`src/rtl/mood_reporter.sv`:
```
// Mood status UART transmitter: samples the core's emotion/status bytes and sends
// a 4-byte 8N1 packet {A5, emotion, status, checksum} on change or on request.
module mood_reporter #(
  parameter int CLKS_PER_BIT = 16
) (
  input  logic       clk,
  input  logic       rst_n,
  input  logic [7:0] emotion,
  input  logic [7:0] status,
  input  logic       report_req,
  output logic       tx,
  output logic       busy,
  output logic [7:0] pkt_count
);

  localparam int          CW      = 12;
  localparam logic [7:0]  SYNC_B  = 8'hA5;

  typedef enum logic [2:0] {
    ST_IDLE,
    ST_START,
    ST_DATA,
    ST_STOP,
    ST_GAP
  } state_t;

  state_t          r_state;
  state_t          w_state_nxt;

  logic [15:0]     r_s1;
  logic [15:0]     r_s2;
  logic [15:0]     r_last_sent;
  logic [15:0]     r_snap;
  logic            r_warm0;
  logic            r_warm;
  logic            r_pending;
  logic [CW-1:0]   r_clk_cnt;
  logic [2:0]      r_bit_idx;
  logic [1:0]      r_byte_idx;
  logic [7:0]      r_pkt_count;

  logic            w_bit_end;
  logic            w_can_launch;
  logic            w_launch;
  logic            w_last_byte_done;
  logic [7:0]      w_byte;

  // Two-stage capture of the asynchronous core outputs; s1==s2 marks a settled sample.
  always_ff @(posedge clk or negedge rst_n) begin
    if (!rst_n) begin
      r_s1    <= '0;
      r_s2    <= '0;
      r_warm0 <= 1'b0;
      r_warm  <= 1'b0;
    end else begin
      r_s1    <= {emotion, status};
      r_s2    <= r_s1;
      r_warm0 <= 1'b1;
      r_warm  <= r_warm0;
    end
  end

  assign w_bit_end        = (r_clk_cnt == CW'(CLKS_PER_BIT - 1));
  assign w_can_launch     = r_warm && (r_s1 == r_s2) && (r_pending || (r_s2 != r_last_sent));
  assign w_last_byte_done = (r_state == ST_STOP) && w_bit_end && (r_byte_idx == 2'd3);

  always_ff @(posedge clk or negedge rst_n) begin
    if (!rst_n) r_state <= ST_IDLE;
    else        r_state <= w_state_nxt;
  end

  // The gap exit re-evaluates the trigger so a queued report starts with no idle cycle.
  always_comb begin
    w_state_nxt = r_state;
    w_launch    = 1'b0;
    case (r_state)
      ST_IDLE: begin
        if (w_can_launch) begin
          w_launch    = 1'b1;
          w_state_nxt = ST_START;
        end
      end
      ST_START: if (w_bit_end) w_state_nxt = ST_DATA;
      ST_DATA:  if (w_bit_end && (r_bit_idx == 3'd7)) w_state_nxt = ST_STOP;
      ST_STOP: begin
        if (w_bit_end) w_state_nxt = (r_byte_idx == 2'd3) ? ST_GAP : ST_START;
      end
      ST_GAP: begin
        if (w_bit_end) begin
          if (w_can_launch) begin
            w_launch    = 1'b1;
            w_state_nxt = ST_START;
          end else begin
            w_state_nxt = ST_IDLE;
          end
        end
      end
      default: w_state_nxt = ST_IDLE;
    endcase
  end

  always_ff @(posedge clk or negedge rst_n) begin
    if (!rst_n) begin
      r_clk_cnt   <= '0;
      r_bit_idx   <= '0;
      r_byte_idx  <= '0;
      r_pkt_count <= '0;
      r_pending   <= 1'b1;
      r_snap      <= '0;
      r_last_sent <= '0;
    end else begin
      if ((r_state == ST_IDLE) || w_bit_end) r_clk_cnt <= '0;
      else                                   r_clk_cnt <= r_clk_cnt + CW'(1);

      if (w_launch)                                r_bit_idx <= '0;
      else if ((r_state == ST_DATA) && w_bit_end)  r_bit_idx <= r_bit_idx + 3'd1;

      if (w_launch)
        r_byte_idx <= '0;
      else if ((r_state == ST_STOP) && w_bit_end && (r_byte_idx != 2'd3))
        r_byte_idx <= r_byte_idx + 2'd1;

      if (w_last_byte_done) r_pkt_count <= r_pkt_count + 8'd1;

      // A request landing on the launch edge must survive to force one more packet.
      if (report_req)    r_pending <= 1'b1;
      else if (w_launch) r_pending <= 1'b0;

      if (w_launch) begin
        r_snap      <= r_s2;
        r_last_sent <= r_s2;
      end
    end
  end

  always_comb begin
    w_byte = SYNC_B;
    case (r_byte_idx)
      2'd0:    w_byte = SYNC_B;
      2'd1:    w_byte = r_snap[15:8];
      2'd2:    w_byte = r_snap[7:0];
      default: w_byte = SYNC_B ^ r_snap[15:8] ^ r_snap[7:0];
    endcase
  end

  always_comb begin
    tx = 1'b1;
    case (r_state)
      ST_START: tx = 1'b0;
      ST_DATA:  tx = w_byte[r_bit_idx];
      default:  tx = 1'b1;
    endcase
  end

  assign busy      = (r_state != ST_IDLE);
  assign pkt_count = r_pkt_count;

endmodule

```
`config.mk`:
```
export PLATFORM = ihp-sg13g2
export DESIGN_NAME = mood_reporter
export DESIGN_NICKNAME = d
export VERILOG_FILES = /design/src/rtl/mood_reporter.sv
export SDC_FILE = /design/constraint.sdc
export NUM_CORES = 1
export LEC_CHECK = 0
export BUFFER_PORTS_ARGS = -buffer_cell sg13g2_buf_1
export CAP_MARGIN = 20
export CORE_MARGIN = 20
export CORE_UTILIZATION = 60
export CTS_BUF_LIST = sg13g2_buf_8
export CTS_CLUSTER_SIZE = 6
export DETAILED_ROUTE_END_ITERATION = 7
export GPL_TIMING_DRIVEN = 0
export PLACE_DENSITY = 0.84
export SLEW_MARGIN = 15
export SYNTH_ARGS = -nofsm -noshare
export SYNTH_HDL_FRONTEND = slang
export SYNTH_SLANG_ARGS = --single-unit
```
`constraint.sdc`:
```
create_clock -name clk -period 2.12 [get_ports clk]
set_clock_uncertainty 0.2 [all_clocks]
set_input_delay 0.106 -clock clk [delete_from_list [all_inputs] [get_ports clk]]
set_output_delay 0.106 -clock clk [all_outputs]
set_load 0.02 [all_outputs]
```
`ihp-sg13g2_excerpts/config.mk`:
```
# Some lines of ihp-sg13g2/config.mk
# A value set with ?= is a default, which the design's own settings replace.
export DONT_USE_CELLS += \
sg13g2_lgcp_1 \
sg13g2_sighold \
sg13g2_slgcp_1 \
sg13g2_dfrbp_2
export MIN_ROUTING_LAYER    ?= Metal2
export MAX_ROUTING_LAYER    ?= Metal5
```
`ihp-sg13g2_excerpts/tech.lef`:
```
# Some lines of ihp-sg13g2/lef/sg13g2_tech.lef
LAYER Metal1
  TYPE ROUTING ;
  DIRECTION HORIZONTAL ;
  PITCH 0.42 ;
  WIDTH 0.16 ;
END Metal1
LAYER Metal2
  TYPE ROUTING ;
  DIRECTION VERTICAL ;
  PITCH 0.48 ;
  WIDTH 0.20 ;
END Metal2
LAYER Metal3
  TYPE ROUTING ;
  DIRECTION HORIZONTAL ;
  PITCH 0.42 ;
  WIDTH 0.20 ;
END Metal3
LAYER Metal4
  TYPE ROUTING ;
  DIRECTION VERTICAL ;
  PITCH 0.48 ;
  WIDTH 0.20 ;
END Metal4
LAYER Metal5
  TYPE ROUTING ;
  DIRECTION HORIZONTAL ;
  PITCH 0.42 ;
  WIDTH 0.20 ;
END Metal5
# Some lines of ihp-sg13g2/lef/sg13g2_stdcell.lef
SITE CoreSite
  CLASS CORE ;
  SIZE 0.48 BY 3.78 ;
END CoreSite
```
`ihp-sg13g2_excerpts/setRC.tcl`:
```
# Some lines of ihp-sg13g2/setRC.tcl
# kohm/um and pF/um, for estimates until the routed wires are extracted.
set_layer_rc -layer Metal2 -resistance 2.53519E-03 -capacitance 1.69121E-04
set_layer_rc -layer Metal3 -resistance 1.54329E-03 -capacitance 1.82832E-04
set_layer_rc -layer Metal4 -resistance 6.31424E-04 -capacitance 1.66454E-04
set_layer_rc -layer Metal5 -resistance 6.84051E-04 -capacitance 8.57431E-05
set_wire_rc -signal -resistance 2.07259E-03 -capacitance 1.73072E-04
set_wire_rc -clock -resistance 2.48603E-03 -capacitance 1.44812E-04
```
`ihp-sg13g2_excerpts/cells.lib`:
```
/* Parts of the Liberty data used for synthesis and timing (excerpt, values as in the source).
   Cells: for some kinds of gate, the type with the most total area after synthesis. It also covers
   part of the worst setup path after synthesis. Delay tables are given for some arcs of that path,
   cut to the rows and columns near its slews and loads. Where several tables fit an arc's edges,
   the slowest sets its delay; tables that set no delay on this path are left out. Everything else
   is left out. */
/* ihp-sg13g2/lib/sg13g2_stdcell_typ_1p20V_25C.lib */
library (sg13g2_stdcell_typ_1p20V_25C) {
  delay_model : table_lookup;
  capacitive_load_unit (1,pf);
  leakage_power_unit : "1pW";
  time_unit : "1ns";
  voltage_unit : "1V";
  nom_temperature : 25;
  nom_voltage : 1.2;
  operating_conditions (sg13g2_stdcell_typ_1p20V_25C) {
    process : 1;
    temperature : 25;
    voltage : 1.2;
  }
  lu_table_template (TIMING_DELAY_7x7ds1) {
    variable_1 : input_net_transition;
    variable_2 : total_output_net_capacitance;
  }
  cell (sg13g2_a22oi_1) {
    area : 10.8486;
    pin (Y) {
      direction : "output";
      function : "!((A1*A2)+(B1*B2))";
      max_capacitance : 0.3;
      timing () {
        related_pin : "B2";
        timing_sense : negative_unate;
        timing_type : combinational;
        when : "(A1 * !A2)";
        cell_rise (TIMING_DELAY_7x7ds1) {
          index_1 ("0.0186, 0.0966");
          index_2 ("0.001, 0.0234");
          values ( \
            "0.0488768, 0.181292", \
            "0.0767183, 0.216653" \
          );
        }
      }
    }
    pin (A1) {
      direction : "input";
      capacitance : 0.00310361;
    }
    pin (A2) {
      direction : "input";
      capacitance : 0.00309569;
    }
    pin (B1) {
      direction : "input";
      capacitance : 0.00303787;
    }
    pin (B2) {
      direction : "input";
      capacitance : 0.00301539;
    }
  }
  cell (sg13g2_and4_2) {
    area : 16.3296;
    pin (X) {
      direction : "output";
      function : "(A*B*C*D)";
      max_capacitance : 0.6;
      timing () {
        related_pin : "B";
        timing_sense : positive_unate;
        timing_type : combinational;
        cell_rise (TIMING_DELAY_7x7ds1) {
          index_1 ("0.0186, 0.0966, 0.174");
          index_2 ("0.001, 0.0468");
          values ( \
            "0.155848, 0.25536", \
            "0.186775, 0.286222", \
            "0.213057, 0.31363" \
          );
        }
      }
    }
    pin (A) {
      direction : "input";
      capacitance : 0.00237367;
    }
    pin (B) {
      direction : "input";
      capacitance : 0.00249258;
    }
    pin (C) {
      direction : "input";
      capacitance : 0.00249039;
    }
    pin (D) {
      direction : "input";
      capacitance : 0.0024971;
    }
  }
  cell (sg13g2_buf_8) {
    area : 23.5872;
    pin (X) {
      direction : "output";
      function : "A";
      max_capacitance : 2.4;
      timing () {
        related_pin : "A";
        timing_sense : positive_unate;
        timing_type : combinational;
        cell_rise (TIMING_DELAY_7x7ds1) {
          index_1 ("0.0966, 0.174");
          index_2 ("0.001, 0.1872");
          values ( \
            "0.0936785, 0.167695", \
            "0.118276, 0.194256" \
          );
        }
      }
    }
    pin (A) {
      direction : "input";
      capacitance : 0.00856578;
    }
  }
  cell (sg13g2_dfrbpq_1) {
    area : 48.9888;
    cell_leakage_power : 510.516;
    pin (Q) {
      direction : "output";
      function : "IQ";
      max_capacitance : 0.3;
      timing () {
        related_pin : "CLK";
        timing_sense : non_unate;
        timing_type : rising_edge;
        cell_rise (TIMING_DELAY_7x7ds1) {
          index_1 ("0.0186, 0.0966");
          index_2 ("0.001, 0.0234");
          values ( \
            "0.156312, 0.221556", \
            "0.193883, 0.259702" \
          );
        }
      }
    }
    pin (CLK) {
      direction : "input";
      capacitance : 0.00276968;
    }
    pin (D) {
      direction : "input";
      capacitance : 0.00141962;
    }
    pin (RESET_B) {
      direction : "input";
      capacitance : 0.00508666;
    }
    ff (IQ,IQN) {
      clear : "RESET_B'";
      clocked_on : "CLK";
      next_state : "D";
    }
  }
  cell (sg13g2_mux2_1) {
    area : 18.144;
    cell_leakage_power : 246.339;
    pin (X) {
      direction : "output";
      function : "(!S*A0)+(S*A1)";
      max_capacitance : 0.3;
      timing () {
        related_pin : "S";
        timing_sense : negative_unate;
        timing_type : combinational;
        when : "(A0 * !A1)";
        cell_fall (TIMING_DELAY_7x7ds1) {
          index_1 ("0.0186, 0.0966, 0.174");
          index_2 ("0.001, 0.0234");
          values ( \
            "0.138607, 0.204684", \
            "0.171992, 0.237997", \
            "0.193266, 0.259153" \
          );
        }
      }
    }
    pin (A0) {
      direction : "input";
      capacitance : 0.00278055;
    }
    pin (A1) {
      direction : "input";
      capacitance : 0.00288461;
    }
    pin (S) {
      direction : "input";
      capacitance : 0.00505031;
    }
  }
  cell (sg13g2_nand4_1) {
    area : 10.8864;
    pin (Y) {
      direction : "output";
      function : "!(A*B*C*D)";
      max_capacitance : 0.3;
      timing () {
        related_pin : "A";
        timing_sense : negative_unate;
        timing_type : combinational;
        cell_fall (TIMING_DELAY_7x7ds1) {
          index_1 ("0.0186, 0.0966");
          index_2 ("0.001, 0.0234");
          values ( \
            "0.0571422, 0.23621", \
            "0.0832838, 0.269501" \
          );
        }
      }
    }
    pin (A) {
      direction : "input";
      capacitance : 0.00287103;
    }
    pin (B) {
      direction : "input";
      capacitance : 0.00301034;
    }
    pin (C) {
      direction : "input";
      capacitance : 0.00302907;
    }
    pin (D) {
      direction : "input";
      capacitance : 0.00299934;
    }
  }
  cell (sg13g2_nor2_2) {
    area : 10.8864;
    pin (Y) {
      direction : "output";
      function : "!(A+B)";
      max_capacitance : 0.3;
      timing () {
        related_pin : "B";
        timing_sense : negative_unate;
        timing_type : combinational;
        cell_rise (TIMING_DELAY_7x7ds1) {
          index_1 ("0.0186, 0.0966, 0.174");
          index_2 ("0.0234, 0.039, 0.0648");
          values ( \
            "0.0993172, 0.144975, 0.219761", \
            "0.133242, 0.179925, 0.255235", \
            "0.161613, 0.212425, 0.289809" \
          );
        }
      }
    }
    pin (A) {
      direction : "input";
      capacitance : 0.00580332;
    }
    pin (B) {
      direction : "input";
      capacitance : 0.00560432;
    }
  }
  cell (sg13g2_xnor2_1) {
    area : 14.5152;
    cell_leakage_power : 194.767;
    pin (Y) {
      direction : "output";
      function : "!(A^B)";
      max_capacitance : 0.3;
    }
    pin (A) {
      direction : "input";
      capacitance : 0.00562179;
    }
    pin (B) {
      direction : "input";
      capacitance : 0.00508831;
    }
  }
}
```
* Cells and area after synthesis, for the excerpt's cell types *
instances and area
  cell type                      number  area of all instances (um^2)
  dfrbpq_1                       79      3870.1
  xnor2_1                        42      609.6
  mux2_1                         17      308.4
  nand4_1                        7       76.2
  buf_8                          2       47.2
  and4_2                         1       16.3
  nor2_2                         1       10.9
  a22oi_1                        1       10.8
  types not in the excerpt (22)  122     1251.9
  all cells                      272     6201.6

* Cell delays on the worst setup path before layout *
OpenSTA, ideal clock, no wires.

launch
  path type = flip-flop to flip-flop
  launch clock arrival = 0.0000 ns

arcs
  cell type  pins      transitions   input slew (ns)  fanout  output load (pF)  arc delay (ns)
  dfrbpq_1   CLK -> Q  rise -> rise  0.0000           5       0.0169            0.1935
  and4_2     B -> X    rise -> rise  0.0780           4       0.0139            0.2074
  nand3_1    C -> Y    rise -> fall  0.0634           1       0.0036            0.0877
  buf_4      A -> X    fall -> fall  0.0661           7       0.0206            0.0990
  a22oi_1    B2 -> Y   fall -> rise  0.0321           1       0.0039            0.0708
  buf_4      A -> X    rise -> rise  0.0778           8       0.0248            0.1222
  nand4_1    A -> Y    rise -> fall  0.0438           2       0.0085            0.1260
  nor2_2     B -> Y    fall -> rise  0.1331           4       0.0276            0.1598
  buf_8      A -> X    rise -> rise  0.1436           10      0.0510            0.1288
  mux2_1     S -> X    rise -> fall  0.0436           1       0.0014            0.1506

at the end point
  arrival = 1.3456 ns
  data required time = 1.7981 ns
  path slack = 0.4525 ns

==> metrics.txt <==
via/cell ratio 5.77; Synth top area share 62.4%; later-pin clock latency in the skew report 0.22 ns; FMAX 495 MHz; RSZ-0062 raised after global routing no; multi-input logic area 0.00221 mm2; pins over their fanout limit 1; synth unique cells 30; row count 26; cell internal pwr 2.65 mW; Die Y 142 um; worst r2r src r_clk_cnt[0]; Critical Path Source r_clk_cnt[0]; cells on worst reg2reg path 10; Simple-Gate Fraction of Synth Area 13.2%; crit path time final 2.02 ns; WL Metal3 3410 um; CTS root buffer buf_8; Fin. Hold Viols 0; max cap viols 0; crit start category flip-flop; commonest cells in the netlist 79 x dfrbpq_1, 42 x xnor2_1, 23 x nor2_1, 22 x xor2_1, 18 x nand2_1; share of total power in the clock network 31.0%; mux cell area share after synthesis 6.20%; Worst Setup Path Type flip-flop to flip-flop; flop2flop setup slack 0.1 ns; warnings from Yosys 1; Leak 220 nW; largest net degree at the start of global routing 17; predominant post-synthesis flop cell dfrbpq_1; area share of xor/xnor cells in the synthesized design 15.0%; Final setup viols 0; logic gate share of total power 2.5%; cell with the most instances after synthesis dfrbpq_1; Initial Utilization 62.3%; setup ws final 0.0985 ns; Area Overhead vs Synth 17.5%; area leader, netlist dfrbpq_1; synthesized area 0.00620 mm2; htree depth 4; cts bufs inserted 17; first-pass GRT wire length 14300 um; Rel. slew slack 90.1%; final wirelength 8660 um; R2R Path End r_snap[12]; Synth area leaders dfrbpq_1 62%, xnor2_1 9.8%, xor2_1 5.1%; via count of the routed design 2065; DRC 0; endpoint class of the critical path flip-flop; number of antenna violations at the first check in global routing 0; Critical Path Fanout Max 8; Clock Pin Slew Worst Setup and Hold Paths 0.03 ns; worst min path class flip-flop to flip-flop; register area 0.00387 mm2; # Taps 0; router iterations before antenna repair 4; compound-gate portion of the synthesized area 1.11%; CTS tree built; Filler cells 396; wire length on Metal4 92 um; Post-Syn Instances 272; failing checks max-fanout violations; io pins 29; die width 142 um; post-route ant nets 0; worst-margin pin slew 0.248 ns; GP Congestion 0.487; Psw 0.417 mW; syn avg cell area 22.8 um2; number of global-route vias before repair 2279; share of post-route cells with drive strength above 1 8.10%; dpl cell area 0.00655 mm2; Hold EP r_s2[5]; Post-Place Worst Slack -0.0222 ns; Initial DRC Count 95; Die ar. 0.0201 mm2; I/O Buffers 28; Max Slew Vio Count 0; Longest Clk Path Bufs 2; Max IR drop VDD 4.84 mV; Tot GR Track Use 6.45%; syn_nets 291; flops & latches, synth 79; # diodes 0; CP arrival 1.93 ns; Min-Delay Startpoint r_s1[5]; HPWL Detailed 6330 um; nets 378; combinational family with the most area after synthesis XOR/XNOR gates; routed length on Metal2 5160 um; routed length per instance 24.2 um; Period Utilization, post-route 95.4%; core area 0.00995 mm2; Worst Path Required 2.03 ns; hold depth 0; final instance area 0.00729 mm2; clk sinks 79; Switching Share 13.6%; register area share after synthesis 62.4%; Flop pwr share 66.5%; pwr dens 421 mW/mm2; grt total ovfl 0; run status complete, but fails checks
==> stage by stage <==
step                      setup TNS, ns  hold WS (ns)  utilization, %  total power, mW  cells
after floorplan                       0       -0.0618               -             2.08    272
after global placement           -15.92       -0.0156            64.3             2.11    300
after detailed placement         -0.115       -0.0158            65.8             2.11    320
after CTS                             0        0.0117            73.0             3.08    357
after global routing                  0        0.0180            73.2             3.15    358
final                                 0       0.00959            73.2             3.07    358
==> repair_timing <==
action                     CTS  global route
setup endpoints to repair   12            12
hold endpoints to repair    19             0
pin swaps                    1             1
setup buffers                0             1
gates resized for setup      2             3
hold buffers                19             0
==> critical path, cell delays in order, from the launching register on <==
cell and delay, ns:
dfrbpq_1 0.22, and4_2 0.23, nand3_1 0.10, buf_4 0.11, a22oi_1 0.08, buf_4 0.14, nand4_1 0.16, nor2_2 0.20
buf_8 0.13, buf_2 0.15, mux2_1 0.19
==> power by group through the flow <==
stage / Combinational, mW / Sequential [mW] / Clock (mW)
after floorplan: 0.0219 / 2.06 / 0
after global placement: 0.0483 / 2.07 / 0
after detailed placement: 0.0563 / 2.06 / 0
after CTS: 0.0775 / 2.04 / 0.961
after global routing: 0.0839 / 2.04 / 1.02
final: 0.0772 / 2.04 / 0.951
==> cell type report <==
type / count / share of cell area, %
Sequential cell: 79 / 53.1
Clock inverter: 1 / 0.0747
Tie cell: 1 / 0.0996
Buffer: 7 / 1.37
Multi-Input combinational cell: 181 / 30.3
Timing Repair Buffer: 68 / 9.29
Clock buffer: 17 / 5.50
Inverter: 4 / 0.299
==> worst max-delay path by stage <==
stage / end / slack (ns) / cells after the start
6_report: r_snap[12] / 0.1 / 10
5_1_grt: r_snap[14] / 0.007 / 10
4_1_cts: r_snap[7] / 0.03 / 11
3_5_place_dp: r_snap[6] / -0.02 / 11
3_3_place_gp: r_clk_cnt[9] / -0.21 / 1
2_1_floorplan: r_snap[6] / 0.45 / 9
==> cells by family after synthesis <==
| group | after synthesis |
|---|---|
| AOI/OAI and AO/OA | 7 |
| xor gates and xnor gates | 64 |
| buffers and inverters | 11 |
| DFF | 79 |
| muxes | 19 |
| other | 1 |
| and+or+nand+nor | 91 |
==> layout by cell type (no fill, tap or decap), types with 3 or more instances in the layout <==
| cell | count |
|---|---|
| nand2_1 | 18 |
| xor2_1 | 22 |
| a21oi_1 | 3 |
| nor4_1 | 5 |
| nand2b_1 | 7 |
| buf_2 | 3 |
| nand3_1 | 12 |
| dlygate4sd3_1 | 19 |
| nand4_1 | 7 |
| buf_4 | 3 |
| inv_1 | 5 |
| nor2_1 | 22 |
| buf_8 | 19 |
| xnor2_1 | 42 |
| buf_1 | 48 |
| nor3_1 | 4 |
| nor2b_1 | 4 |
| and4_1 | 4 |
| dfrbpq_1 | 79 |
| mux2_1 | 17 |
==> sequential cells by signal, summed over array words and instances (netlist names) <==
register,flops
pkt_count,8
r_bit_idx,3
r_byte_idx,2
r_clk_cnt,12
r_pending,1
r_s1,16
r_s2,16
r_snap,16
r_state,3
r_warm,1
r_warm0,1
==> metal layers <==
layer   up-vias  share of wire, %  track usage (%)
Metal3       20                39             9.12
Metal4        0               1.1                0
Metal1     1159                 -                -
Metal5        -                 0                0
Metal2      886                60             17.8
No activity file was read; power rests on OpenSTA's default activity.
